`config.mk`:
```
export PLATFORM = asap7
export DESIGN_NAME = writeback_arbiter
export DESIGN_NICKNAME = d
export VERILOG_FILES = /design/src/rtl/writeback_arbiter.sv
export SDC_FILE = /design/constraint.sdc
export NUM_CORES = 1
export LEC_CHECK = 0
export ABC_AREA = 1
export BUFFER_PORTS_ARGS = -buffer_cell BUFx2_ASAP7_75t_R
export CORE_MARGIN = 2
export CORE_UTILIZATION = 28
export CORNER = BC
export CTS_BUF_LIST = BUFx8_ASAP7_75t_R
export CTS_CLUSTER_SIZE = 8
export DETAILED_ROUTE_END_ITERATION = 16
export PLACE_DENSITY = 0.5
export SYNTH_ARGS = -nofsm -noshare
export SYNTH_HDL_FRONTEND = slang
export SYNTH_SLANG_ARGS = --single-unit
```
`constraint.sdc`:
```
# times in ps, capacitances in fF
create_clock -name clk -period 320 [get_ports clk]
set_input_delay 48 -clock clk [delete_from_list [all_inputs] [get_ports clk]]
set_output_delay 48 -clock clk [all_outputs]
set_load 2 [all_outputs]
```
`src/rtl/writeback_arbiter.sv`:
```
// Collects results from two pipeline lanes in small FIFOs and writes them back one per cycle.
// Define WB_FIXED_PRIO_EN for fixed lane-1 priority instead of round-robin.
module writeback_arbiter #(
    parameter int unsigned DATA_W = 32,
    parameter int unsigned ADDR_W = 11,
    parameter int unsigned DEPTH  = 4
) (
    input  logic                     clk,
    input  logic                     reset,
    input  logic                     l1_valid,
    output logic                     l1_ready,
    input  logic [ADDR_W-1:0]        l1_adrs,
    input  logic [DATA_W-1:0]        l1_data,
    input  logic                     l2_valid,
    output logic                     l2_ready,
    input  logic [ADDR_W-1:0]        l2_adrs,
    input  logic [DATA_W-1:0]        l2_data,
    output logic                     w_en,
    output logic [ADDR_W-1:0]        w_adrs,
    output logic [DATA_W-1:0]        data_in,
    output logic [$clog2(DEPTH):0]   l1_count,
    output logic [$clog2(DEPTH):0]   l2_count,
    output logic                     busy
);
    localparam int unsigned PW = $clog2(DEPTH);
    localparam int unsigned CW = PW + 1;
    localparam int unsigned EW = ADDR_W + DATA_W;

    logic [EW-1:0] fifo [2][DEPTH];
    logic [PW-1:0] wr_ptr [2];
    logic [PW-1:0] rd_ptr [2];
    logic [CW-1:0] count [2];
    logic [EW-1:0] in_entry [2];
    logic [EW-1:0] head [2];
    logic [1:0]    in_valid;
    logic [1:0]    ready;
    logic [1:0]    push;
    logic [1:0]    nonempty;
    logic [1:0]    grant;

    assign in_valid    = {l2_valid, l1_valid};
    assign in_entry[0] = {l1_adrs, l1_data};
    assign in_entry[1] = {l2_adrs, l2_data};
    assign l1_ready    = ready[0];
    assign l2_ready    = ready[1];
    assign l1_count    = count[0];
    assign l2_count    = count[1];
    assign busy        = (|nonempty) | w_en;

    // Ready depends only on occupancy, so a full lane never pushes through a same-cycle pop.
    always_comb begin
        for (int i = 0; i < 2; i++) begin
            ready[i]    = !reset && (count[i] < CW'(DEPTH));
            push[i]     = in_valid[i] && ready[i];
            nonempty[i] = (count[i] != '0);
            head[i]     = fifo[i][rd_ptr[i]];
        end
    end

`ifdef WB_FIXED_PRIO_EN
    // Lane 1 always wins when it has data; lane 2 may starve.
    always_comb begin
        grant = 2'b00;
        if (nonempty[0])      grant = 2'b01;
        else if (nonempty[1]) grant = 2'b10;
    end
`else
    typedef enum logic {LAST_L1, LAST_L2} state_t;
    state_t state_q, state_d;

    always_ff @(posedge clk or posedge reset) begin
        if (reset) state_q <= LAST_L2;
        else       state_q <= state_d;
    end

    // Round-robin: on a tie the lane not granted last time wins.
    always_comb begin
        grant   = 2'b00;
        state_d = state_q;
        if (nonempty[0] && nonempty[1])
            grant = (state_q == LAST_L2) ? 2'b01 : 2'b10;
        else if (nonempty[0])
            grant = 2'b01;
        else if (nonempty[1])
            grant = 2'b10;
        if (grant[0])      state_d = LAST_L1;
        else if (grant[1]) state_d = LAST_L2;
    end
`endif

    always_ff @(posedge clk) begin
        for (int i = 0; i < 2; i++)
            if (push[i]) fifo[i][wr_ptr[i]] <= in_entry[i];
    end

    always_ff @(posedge clk or posedge reset) begin
        if (reset) begin
            for (int i = 0; i < 2; i++) begin
                wr_ptr[i] <= '0;
                rd_ptr[i] <= '0;
                count[i]  <= '0;
            end
        end else begin
            for (int i = 0; i < 2; i++) begin
                if (push[i])  wr_ptr[i] <= wr_ptr[i] + PW'(1);
                if (grant[i]) rd_ptr[i] <= rd_ptr[i] + PW'(1);
                count[i] <= count[i] + CW'(push[i]) - CW'(grant[i]);
            end
        end
    end

    // Single registered write port; address and data hold when idle.
    always_ff @(posedge clk or posedge reset) begin
        if (reset) begin
            w_en    <= 1'b0;
            w_adrs  <= '0;
            data_in <= '0;
        end else begin
            w_en <= |grant;
            if (grant[0]) begin
                w_adrs  <= head[0][EW-1 -: ADDR_W];
                data_in <= head[0][DATA_W-1:0];
            end else if (grant[1]) begin
                w_adrs  <= head[1][EW-1 -: ADDR_W];
                data_in <= head[1][DATA_W-1:0];
            end
        end
    end
endmodule

```
`asap7_excerpts/config.mk`:
```
# Some lines of asap7/config.mk
# The design's config.mk overrides what is set with ?=.
export DONT_USE_CELLS          = *x1p*_ASAP7* *xp*_ASAP7*
export DONT_USE_CELLS          += SDF* ICG*
export PLACE_DENSITY ?= 0.60
export MIN_ROUTING_LAYER       ?= M2
export MIN_CLK_ROUTING_LAYER   ?= M4
export MAX_ROUTING_LAYER       ?= M7
```
`asap7_excerpts/tech.lef`:
```
# Some lines of asap7/lef/asap7_tech_1x_201209.lef
LAYER M1
  TYPE ROUTING ;
  DIRECTION VERTICAL ;
  PITCH 0.036 ;
  WIDTH 0.018 ;
END M1
LAYER M2
  TYPE ROUTING ;
  DIRECTION HORIZONTAL ;
  WIDTH 0.018 ;
  PITCH 0.045 0.036 ;
END M2
LAYER M3
  TYPE ROUTING ;
  DIRECTION VERTICAL ;
  PITCH 0.036 ;
  WIDTH 0.018 ;
END M3
LAYER M4
  TYPE ROUTING ;
  DIRECTION HORIZONTAL ;
  PITCH 0.048 ;
  WIDTH 0.024 ;
END M4
LAYER M5
  TYPE ROUTING ;
  DIRECTION VERTICAL ;
  PITCH 0.048 ;
  WIDTH 0.024 ;
END M5
LAYER M6
  TYPE ROUTING ;
  DIRECTION HORIZONTAL ;
  PITCH 0.064 ;
  WIDTH 0.032 ;
END M6
LAYER M7
  TYPE ROUTING ;
  DIRECTION VERTICAL ;
  PITCH 0.064 ;
  WIDTH 0.032 ;
  TYPE ROUTING ;
  DIRECTION VERTICAL ;
END M7
# Some lines of asap7/lef/asap7sc7p5t_28_R_1x_220121a.lef
SITE asap7sc7p5t
  CLASS CORE ;
  SIZE 0.054 BY 0.270 ;
END asap7sc7p5t
```
`asap7_excerpts/setRC.tcl`:
```
# Some lines of asap7/setRC.tcl
# kohm/um and fF/um, for estimates until the routed wires are extracted.
set_layer_rc -layer M2 -resistance 4.62311E-02 -capacitance 1.84542E-01
set_layer_rc -layer M3 -resistance 3.63251E-02 -capacitance 1.53955E-01
set_layer_rc -layer M4 -resistance 2.03083E-02 -capacitance 1.89434E-01
set_layer_rc -layer M5 -resistance 1.93005E-02 -capacitance 1.71593E-01
set_layer_rc -layer M6 -resistance 1.18619E-02 -capacitance 1.76146E-01
set_layer_rc -layer M7 -resistance 1.25311E-02 -capacitance 1.47030E-01
set_wire_rc -signal -resistance 3.23151E-02 -capacitance 1.73323E-01
set_wire_rc -clock -resistance 5.13971E-02 -capacitance 1.44549E-01
```
`asap7_excerpts/cells.lib`:
```
/* An excerpt, not the whole library; the values are those that the flow read. Cells: for some kinds
   of gate, the type with the most instances after synthesis. Some cells of the worst setup path
   after synthesis are included. Delay tables are given for some arcs of that path, cut to the rows
   and columns near its slews and loads. Where several tables fit an arc's edges, the slowest sets
   its delay; tables that set no delay on this path are left out. All files have the units and
   conditions of the first. Other cells, attributes and tables are omitted. */
/* asap7/lib/NLDM/asap7sc7p5t_AO_RVT_FF_nldm_211120.lib.gz */
library (asap7sc7p5t_AO_RVT_FF_nldm_211120) {
  delay_model : table_lookup;
  capacitive_load_unit (1,ff);
  leakage_power_unit : "1pW";
  time_unit : "1ps";
  voltage_unit : "1V";
  nom_temperature : 0;
  nom_voltage : 0.77;
  operating_conditions (PVT_0P77V_0C) {
    process : 1;
    temperature : 0;
    voltage : 0.77;
  }
  cell (AOI21x1_ASAP7_75t_R) {
    area : 0.11664;
    leakage_power () {
      value : 80.7926;
    }
    pin (Y) {
      direction : output;
      function : "(!A1 * !B) + (!A2 * !B)";
      max_capacitance : 23.04;
    }
    pin (A1) {
      direction : input;
      capacitance : 1.23979;
    }
    pin (A2) {
      direction : input;
      capacitance : 1.08977;
    }
    pin (B) {
      direction : input;
      capacitance : 1.24162;
    }
  }
}
/* asap7/lib/NLDM/asap7sc7p5t_INVBUF_RVT_FF_nldm_220122.lib.gz */
library (asap7sc7p5t_INVBUF_RVT_FF_nldm_211120) {
  lu_table_template (delay_template_7x7_x1) {
    variable_1 : input_net_transition;
    variable_2 : total_output_net_capacitance;
  }
  cell (BUFx2_ASAP7_75t_R) {
    area : 0.0729;
    pin (Y) {
      direction : output;
      function : "A";
      max_capacitance : 92.16;
      timing () {
        related_pin : "A";
        timing_sense : positive_unate;
        timing_type : combinational;
        cell_rise (delay_template_7x7_x1) {
          index_1 ("5, 10, 20");
          index_2 ("5.76, 11.52");
          values ( \
            "19.2469, 27.0069", \
            "20.7855, 28.5441", \
            "23.4934, 31.2509" \
          );
        }
      }
    }
    pin (A) {
      direction : input;
      capacitance : 0.577042;
    }
  }
  cell (INVx1_ASAP7_75t_R) {
    area : 0.04374;
    pin (Y) {
      direction : output;
      function : "!A";
      max_capacitance : 46.08;
      timing () {
        related_pin : "A";
        timing_sense : negative_unate;
        timing_type : combinational;
        cell_rise (delay_template_7x7_x1) {
          index_1 ("20, 40");
          index_2 ("0.72, 1.44, 2.88");
          values ( \
            "8.68634, 11.5546, 16.0743", \
            "11.5826, 15.3862, 21.4407" \
          );
        }
      }
    }
    pin (A) {
      direction : input;
      capacitance : 0.683716;
    }
  }
}
/* asap7/lib/NLDM/asap7sc7p5t_OA_RVT_FF_nldm_211120.lib.gz */
library (asap7sc7p5t_OA_RVT_FF_nldm_211120) {
  lu_table_template (delay_template_7x7_x1) {
    variable_1 : input_net_transition;
    variable_2 : total_output_net_capacitance;
  }
  cell (OAI21x1_ASAP7_75t_R) {
    area : 0.11664;
    leakage_power () {
      value : 91.5746;
    }
    pin (Y) {
      direction : output;
      function : "(!A1 * !A2) + (!B)";
      max_capacitance : 46.08;
      timing () {
        related_pin : "A2";
        timing_sense : negative_unate;
        timing_type : combinational;
        cell_fall (delay_template_7x7_x1) {
          index_1 ("10, 20, 40");
          index_2 ("1.44, 2.88");
          values ( \
            "8.62288, 11.5487", \
            "10.1542, 13.3661", \
            "12.3779, 16.1787" \
          );
        }
      }
    }
    pin (A1) {
      direction : input;
      capacitance : 1.23921;
    }
    pin (A2) {
      direction : input;
      capacitance : 1.07892;
    }
    pin (B) {
      direction : input;
      capacitance : 1.37889;
    }
  }
}
/* asap7/lib/NLDM/asap7sc7p5t_SIMPLE_RVT_FF_nldm_211120.lib.gz */
library (asap7sc7p5t_SIMPLE_RVT_FF_nldm_250407) {
  lu_table_template (delay_template_7x7) {
    variable_1 : input_net_transition;
    variable_2 : total_output_net_capacitance;
  }
  cell (AND2x2_ASAP7_75t_R) {
    area : 0.08748;
    pin (Y) {
      direction : output;
      function : "(A * B)";
      max_capacitance : 92.16;
      timing () {
        related_pin : "A";
        timing_sense : positive_unate;
        timing_type : combinational;
        cell_rise (delay_template_7x7) {
          index_1 ("10, 20");
          index_2 ("1.44, 2.88");
          values ( \
            "15.6383, 18.1461", \
            "17.3846, 19.9057" \
          );
        }
      }
    }
    pin (A) {
      direction : input;
      capacitance : 0.565527;
    }
    pin (B) {
      direction : input;
      capacitance : 0.577011;
    }
  }
  cell (MAJx2_ASAP7_75t_R) {
    area : 0.13122;
    pin (Y) {
      direction : output;
      function : "(A * B) + (A * C) + (B * C)";
      max_capacitance : 92.16;
      timing () {
        related_pin : "C";
        timing_sense : positive_unate;
        timing_type : combinational;
        when : "(A * !B)";
        cell_rise (delay_template_7x7) {
          index_1 ("10, 20, 40");
          index_2 ("1.44, 2.88");
          values ( \
            "18.2485, 20.8352", \
            "20.1717, 22.7621", \
            "23.0946, 25.7364" \
          );
        }
      }
    }
    pin (A) {
      direction : input;
      capacitance : 0.660089;
    }
    pin (B) {
      direction : input;
      capacitance : 1.2507;
    }
    pin (C) {
      direction : input;
      capacitance : 1.07706;
    }
  }
  cell (NAND2x1_ASAP7_75t_R) {
    area : 0.08748;
    cell_leakage_power : 73.0228;
    leakage_power () {
      value : 73.0228;
    }
    pin (Y) {
      direction : output;
      function : "(!A) + (!B)";
      max_capacitance : 46.08;
      timing () {
        related_pin : "B";
        timing_sense : negative_unate;
        timing_type : combinational;
        cell_fall (delay_template_7x7) {
          index_1 ("20, 40");
          index_2 ("0.72, 1.44");
          values ( \
            "7.52647, 9.95867", \
            "9.01385, 12.2779" \
          );
        }
      }
    }
    pin (A) {
      direction : input;
      capacitance : 1.07898;
    }
    pin (B) {
      direction : input;
      capacitance : 1.08055;
    }
  }
  cell (NOR2x1_ASAP7_75t_R) {
    area : 0.08748;
    cell_leakage_power : 45.8729;
    leakage_power () {
      value : 45.8729;
    }
    pin (Y) {
      direction : output;
      function : "(!A * !B)";
      max_capacitance : 46.08;
    }
    pin (A) {
      direction : input;
      capacitance : 1.08944;
    }
    pin (B) {
      direction : input;
      capacitance : 1.10419;
    }
  }
}
/* asap7/lib/NLDM/asap7sc7p5t_SEQ_RVT_FF_nldm_220123.lib */
library (asap7sc7p5t_SEQ_RVT_FF_nldm_220123) {
  lu_table_template (delay_template_7x7) {
    variable_1 : input_net_transition;
    variable_2 : total_output_net_capacitance;
  }
  cell (DFFASRHQNx1_ASAP7_75t_R) {
    area : 0.37908;
    pin (QN) {
      direction : output;
      function : "IQN";
      max_capacitance : 46.08;
      timing () {
        related_pin : "CLK";
        timing_sense : non_unate;
        timing_type : rising_edge;
        cell_fall (delay_template_7x7) {
          index_1 ("5, 10, 20");
          index_2 ("1.44, 2.88, 5.76");
          values ( \
            "40.4407, 46.7566, 56.3899", \
            "41.9779, 48.2945, 57.9249", \
            "44.7739, 51.0991, 60.73" \
          );
        }
      }
    }
    pin (CLK) {
      direction : input;
      capacitance : 0.503152;
    }
    pin (D) {
      direction : input;
      capacitance : 0.623429;
    }
    pin (RESETN) {
      direction : input;
      capacitance : 0.802909;
    }
    pin (SETN) {
      direction : input;
      capacitance : 1.16446;
    }
    ff (IQN,IQNN) {
      clear : "!SETN";
      clocked_on : "CLK";
      next_state : "!D";
      preset : "!RESETN";
    }
  }
  cell (DFFHQNx1_ASAP7_75t_R) {
    area : 0.2916;
    leakage_power () {
      value : 150.698;
    }
    pin (QN) {
      direction : output;
      function : "IQN";
      max_capacitance : 46.08;
    }
    pin (CLK) {
      direction : input;
      capacitance : 0.52201;
    }
    pin (D) {
      direction : input;
      capacitance : 0.62135;
    }
    ff (IQN,IQNN) {
      clocked_on : "CLK";
      next_state : "!D";
    }
  }
}
```
# --- The excerpt's cells in the synthesized netlist ---
synth_cell_usage:
  columns: ["lib_cell", "count", "area_um2"]
  rows:
  - ["NOR2x1", 349, 30.531]
  - ["DFFHQNx1", 344, 100.310]
  - ["OAI21x1", 260, 30.326]
  - ["AOI21x1", 220, 25.661]
  - ["NAND2x1", 182, 15.921]
  - ["AND2x2", 129, 11.285]
  - ["BUFx2", 76, 5.540]
  - ["INVx1", 65, 2.843]
  - ["DFFASRHQNx1", 59, 22.366]
  - ["MAJx2", 2, 0.262]
  - ["types not in the excerpt (19)", 325, 36.946]
  - ["total", 2011, 281.992]

# --- Cell delays on the worst setup path before layout ---
# Ideal clock, no wire load.
synth_path_start:
  path_kind: "register to register"
  launch_clock_arrival_ps: 0.0
synth_path_arcs:
  columns: ["lib_cell", "arc", "edge_in_out", "input_transition_ps", "load_fF", "arc_delay_ps", "t_out_ps"]
  rows:
  - ["DFFASRHQNx1", "CLK->QN", "rise->fall", 0.0, 5.09, 52.6, 52.6]
  - ["NAND2x1", "B->Y", "fall->rise", 37.3, 2.18, 19.3, 71.9]
  - ["OAI21x1", "A2->Y", "rise->fall", 23.8, 2.50, 13.0, 85.0]
  - ["NAND2x1", "B->Y", "fall->rise", 20.5, 1.26, 12.2, 97.2]
  - ["BUFx2", "A->Y", "rise->rise", 19.3, 8.70, 27.3, 124.5]
  - ["NAND2x1", "B->Y", "rise->fall", 28.7, 1.08, 9.6, 134.0]
  - ["NAND2x1", "B->Y", "fall->rise", 12.6, 1.48, 10.8, 144.8]
  - ["AND2x2", "A->Y", "rise->rise", 17.3, 1.65, 17.3, 162.1]
  - ["FAx1", "CI->CON", "rise->fall", 9.7, 0.68, 12.2, 174.3]
  - ["INVx1", "A->Y", "fall->rise", 23.0, 1.07, 10.6, 184.9]
  - ["MAJx2", "C->Y", "rise->rise", 12.7, 0.62, 17.3, 202.2]
synth_capture:
  t_arrival_ps: 202.2
  required_ps: 305.3
  setup_slack_ps: 103.1

==> impl_metrics.json <==
{
  "start_util": 0.285,
  "skew_ps": 4.77,
  "place_inst": 2403,
  "wl_m4_um": 421,
  "final_common_cell": "NOR2x1",
  "rsz0062_at_grt": "false",
  "ctsHoldBuffers": 86,
  "highest_layer": "M5",
  "wl_um": 6410,
  "status": "finished clean",
  "die_w_um": 35.7,
  "cp-end-kind": "primary output",
  "path_class": "flop to primary output",
  "cts_buffers": 56,
  "htreeDepth": 2,
  "cts.path.max_buffers": 3,
  "first_pass_iters": 4,
  "slew_headroom": 0.278,
  "wl_m2_um": 2870,
  "placeableCoreArea_um2": 991,
  "finalCritPeriodShare": 0.936,
  "finalSetupViolations": 0,
  "final_layout_size_suffix_gt1_frac": 0.240,
  "drt_iter0_drc": 216,
  "hold_ws_ps": 10.2,
  "grt_overflow_total": 0,
  "cts.reportedPaths.clkPinSlew_ps": 11,
  "die_height_um": 35.7,
  "rrSetupSlack_ps": 66,
  "peakVddDrop_mv": 9.79,
  "syn_to_final_growth_pct": 10.3,
  "portBuffers": 142,
  "post-cts-setup-buffers": 0,
  "syn_inst": 2011,
  "wl_m3_um": 2890,
  "ios": 143,
  "antenna_left": 0,
  "min_to": "fifo[0][58]$_DFFE_PP_",
  "via_count": 17711,
  "slew_violations": 0,
  "rr_worst_depth": 5,
  "grt_pass1_vias": 16695,
  "avgViaCountPerCell": 6.89,
  "r2r_end": "data_in[2]$_DFFE_PP0P_",
  "synth_seq_area_share": 0.435,
  "drc": 0,
  "pre_cts_slack_ps": 78.8,
  "fp-row-count": 116,
  "hold_violations": 0,
  "p_leak_nw": 172,
  "startpoint_type": "flop",
  "synth_seq_cells": 403,
  "period_minus_slack_ps": 300,
  "layout_common_cells": "NOR2x1 (349), DFFHQNx1 (344), OAI21x1 (260)",
  "p_per_area_nw_per_um2": 34700,
  "wire_per_inst_um": 2.49,
  "cts_tree": "built",
  "avgSynthCellArea_um2": 0.140,
  "synthesis.area_um2": 282,
  "r2r_start": "rd_ptr[0]$_DFFE_PP0P_",
  "min_path_cells": 4,
  "detailed_place_hpwl_um": 4610,
  "min_from": "l1_data[15]",
  "place_congestion": 0.521,
  "grt_usage": 0.0599,
  "clkSinkCount": 403,
  "tns_ps": 0,
  "total_power_mw": 10.8,
  "timing.fmax_ghz": 3.34,
  "dieArea_um2": 1280,
  "grt_max_degree": 89,
  "synth_cell_types": 29,
  "tightest_slew_ps": 231,
  "cp.arrival_ps": 252,
  "timing.final.ws_setup_ps": 20.4,
  "final_nets": 2348,
  "worstPathRequired_ps": 272,
  "finalNonFillerCells": 2569,
  "root_buffer": "BUFx8",
  "insertedDiodeCount": 0,
  "clock_latency_ps": 69,
  "ys_warn_count": 1,
  "max_cap_violations": 0,
  "grt_pass1_wl_um": 9690,
  "hold_path_class": "input pin to flop",
  "ctsResizeCount": 0,
  "cp_max_fo": 13
}
synthesized netlist by cell type, drive strengths merged:
cell	n	area [µm²]
AND2	129	11.3
AND3	1	0.0875
AO21	129	11.3
AOI21	220	25.7
BUF	151	16.0
DFFASRHQN	59	22.4
DFFHQN	344	100
FA	2	0.408
INV	70	3.21
MAJ	2	0.262
NAND2	185	16.4
NAND3	4	0.642
NOR2	354	31.3
OA21	44	4.49
OAI21	260	30.3
OAI22	43	6.27
OR3	5	0.437
TIEHI	1	0.0437
XOR2	8	1.28
per-stage QoR:
step,instance area (µm²),util
global placement,294,0.296
finish,311,0.314
floorplan,285,-
global route,311,0.314
detailed placement,294,0.296
CTS,311,0.314
cells by family (layout without fill, tap and decap cells):
group           Yosys count  after routing  synth area share
fa+ha+maj                 4              4           0.00238
buf+inv                 221            430            0.0681
xor+xnor                  8              8           0.00455
simple gates            678            678             0.213
other cells               1             59          0.000155
compound gates          696            696             0.277
flops                   403            403             0.435
cell type report:
| class | instances | area [µm²] |
|---|---|---|
| clock inverter | 22 | 1.04 |
| timing repair buffer | 280 | 22.5 |
| sequential | 403 | 123 |
| multi-input combinational | 1386 | 140 |
| tap | 291 | 8.49 |
| inverter | 70 | 3.27 |
| clock buffer | 58 | 10.1 |
| fill | 4579 | 680 |
| tie | 59 | 2.58 |
worst max-delay path by stage:
stage	startpoint	slack, ps	to
after floorplan	l2_count[1]$_DFF_PP0_	103	l1_count[2]$_DFF_PP0_
after global placement	reset	82	fifo[0][93]$_DFFE_PP_
after detailed placement	reset	79	fifo[0][92]$_DFFE_PP_
after CTS	l1_count[1]$_DFF_PP0_	13	busy
after global routing	l1_count[1]$_DFF_PP0_	4	busy
final	l1_count[1]$_DFF_PP0_	20	busy
report_power, final:
group	internal (mW)	switching, mW	leakage [nW]
Clock	0.831	0.696	9.27
Sequential	3.69	0.732	57.2
Combinational	2.12	2.72	106
registers in the layout, summed over array words and instances, names as in the netlist:
register / count
data_in: 32
fifo: 344
l1_count: 3
l2_count: 3
rd_ptr: 4
state_q: 1
w_adrs: 11
w_en: 1
wr_ptr: 4
worst max-delay path, stage by stage, from the launching register on:
cell and delay (ps):
DFFASRHQNx1 57, NAND3x1 36, NOR2x2 26, BUFx3 31, NAND2x1 12, BUFx2 17
routing by layer:
layer | vias to the layer above | GRT usage
M1 | 7009 | -
M5 | 0 | 0.0150
M2 | 9999 | 0.147
M4 | 161 | 0.0188
M3 | 542 | 0.112
M7 | - | 0
M6 | 0 | 0
Power figures use the tool's default switching activity.
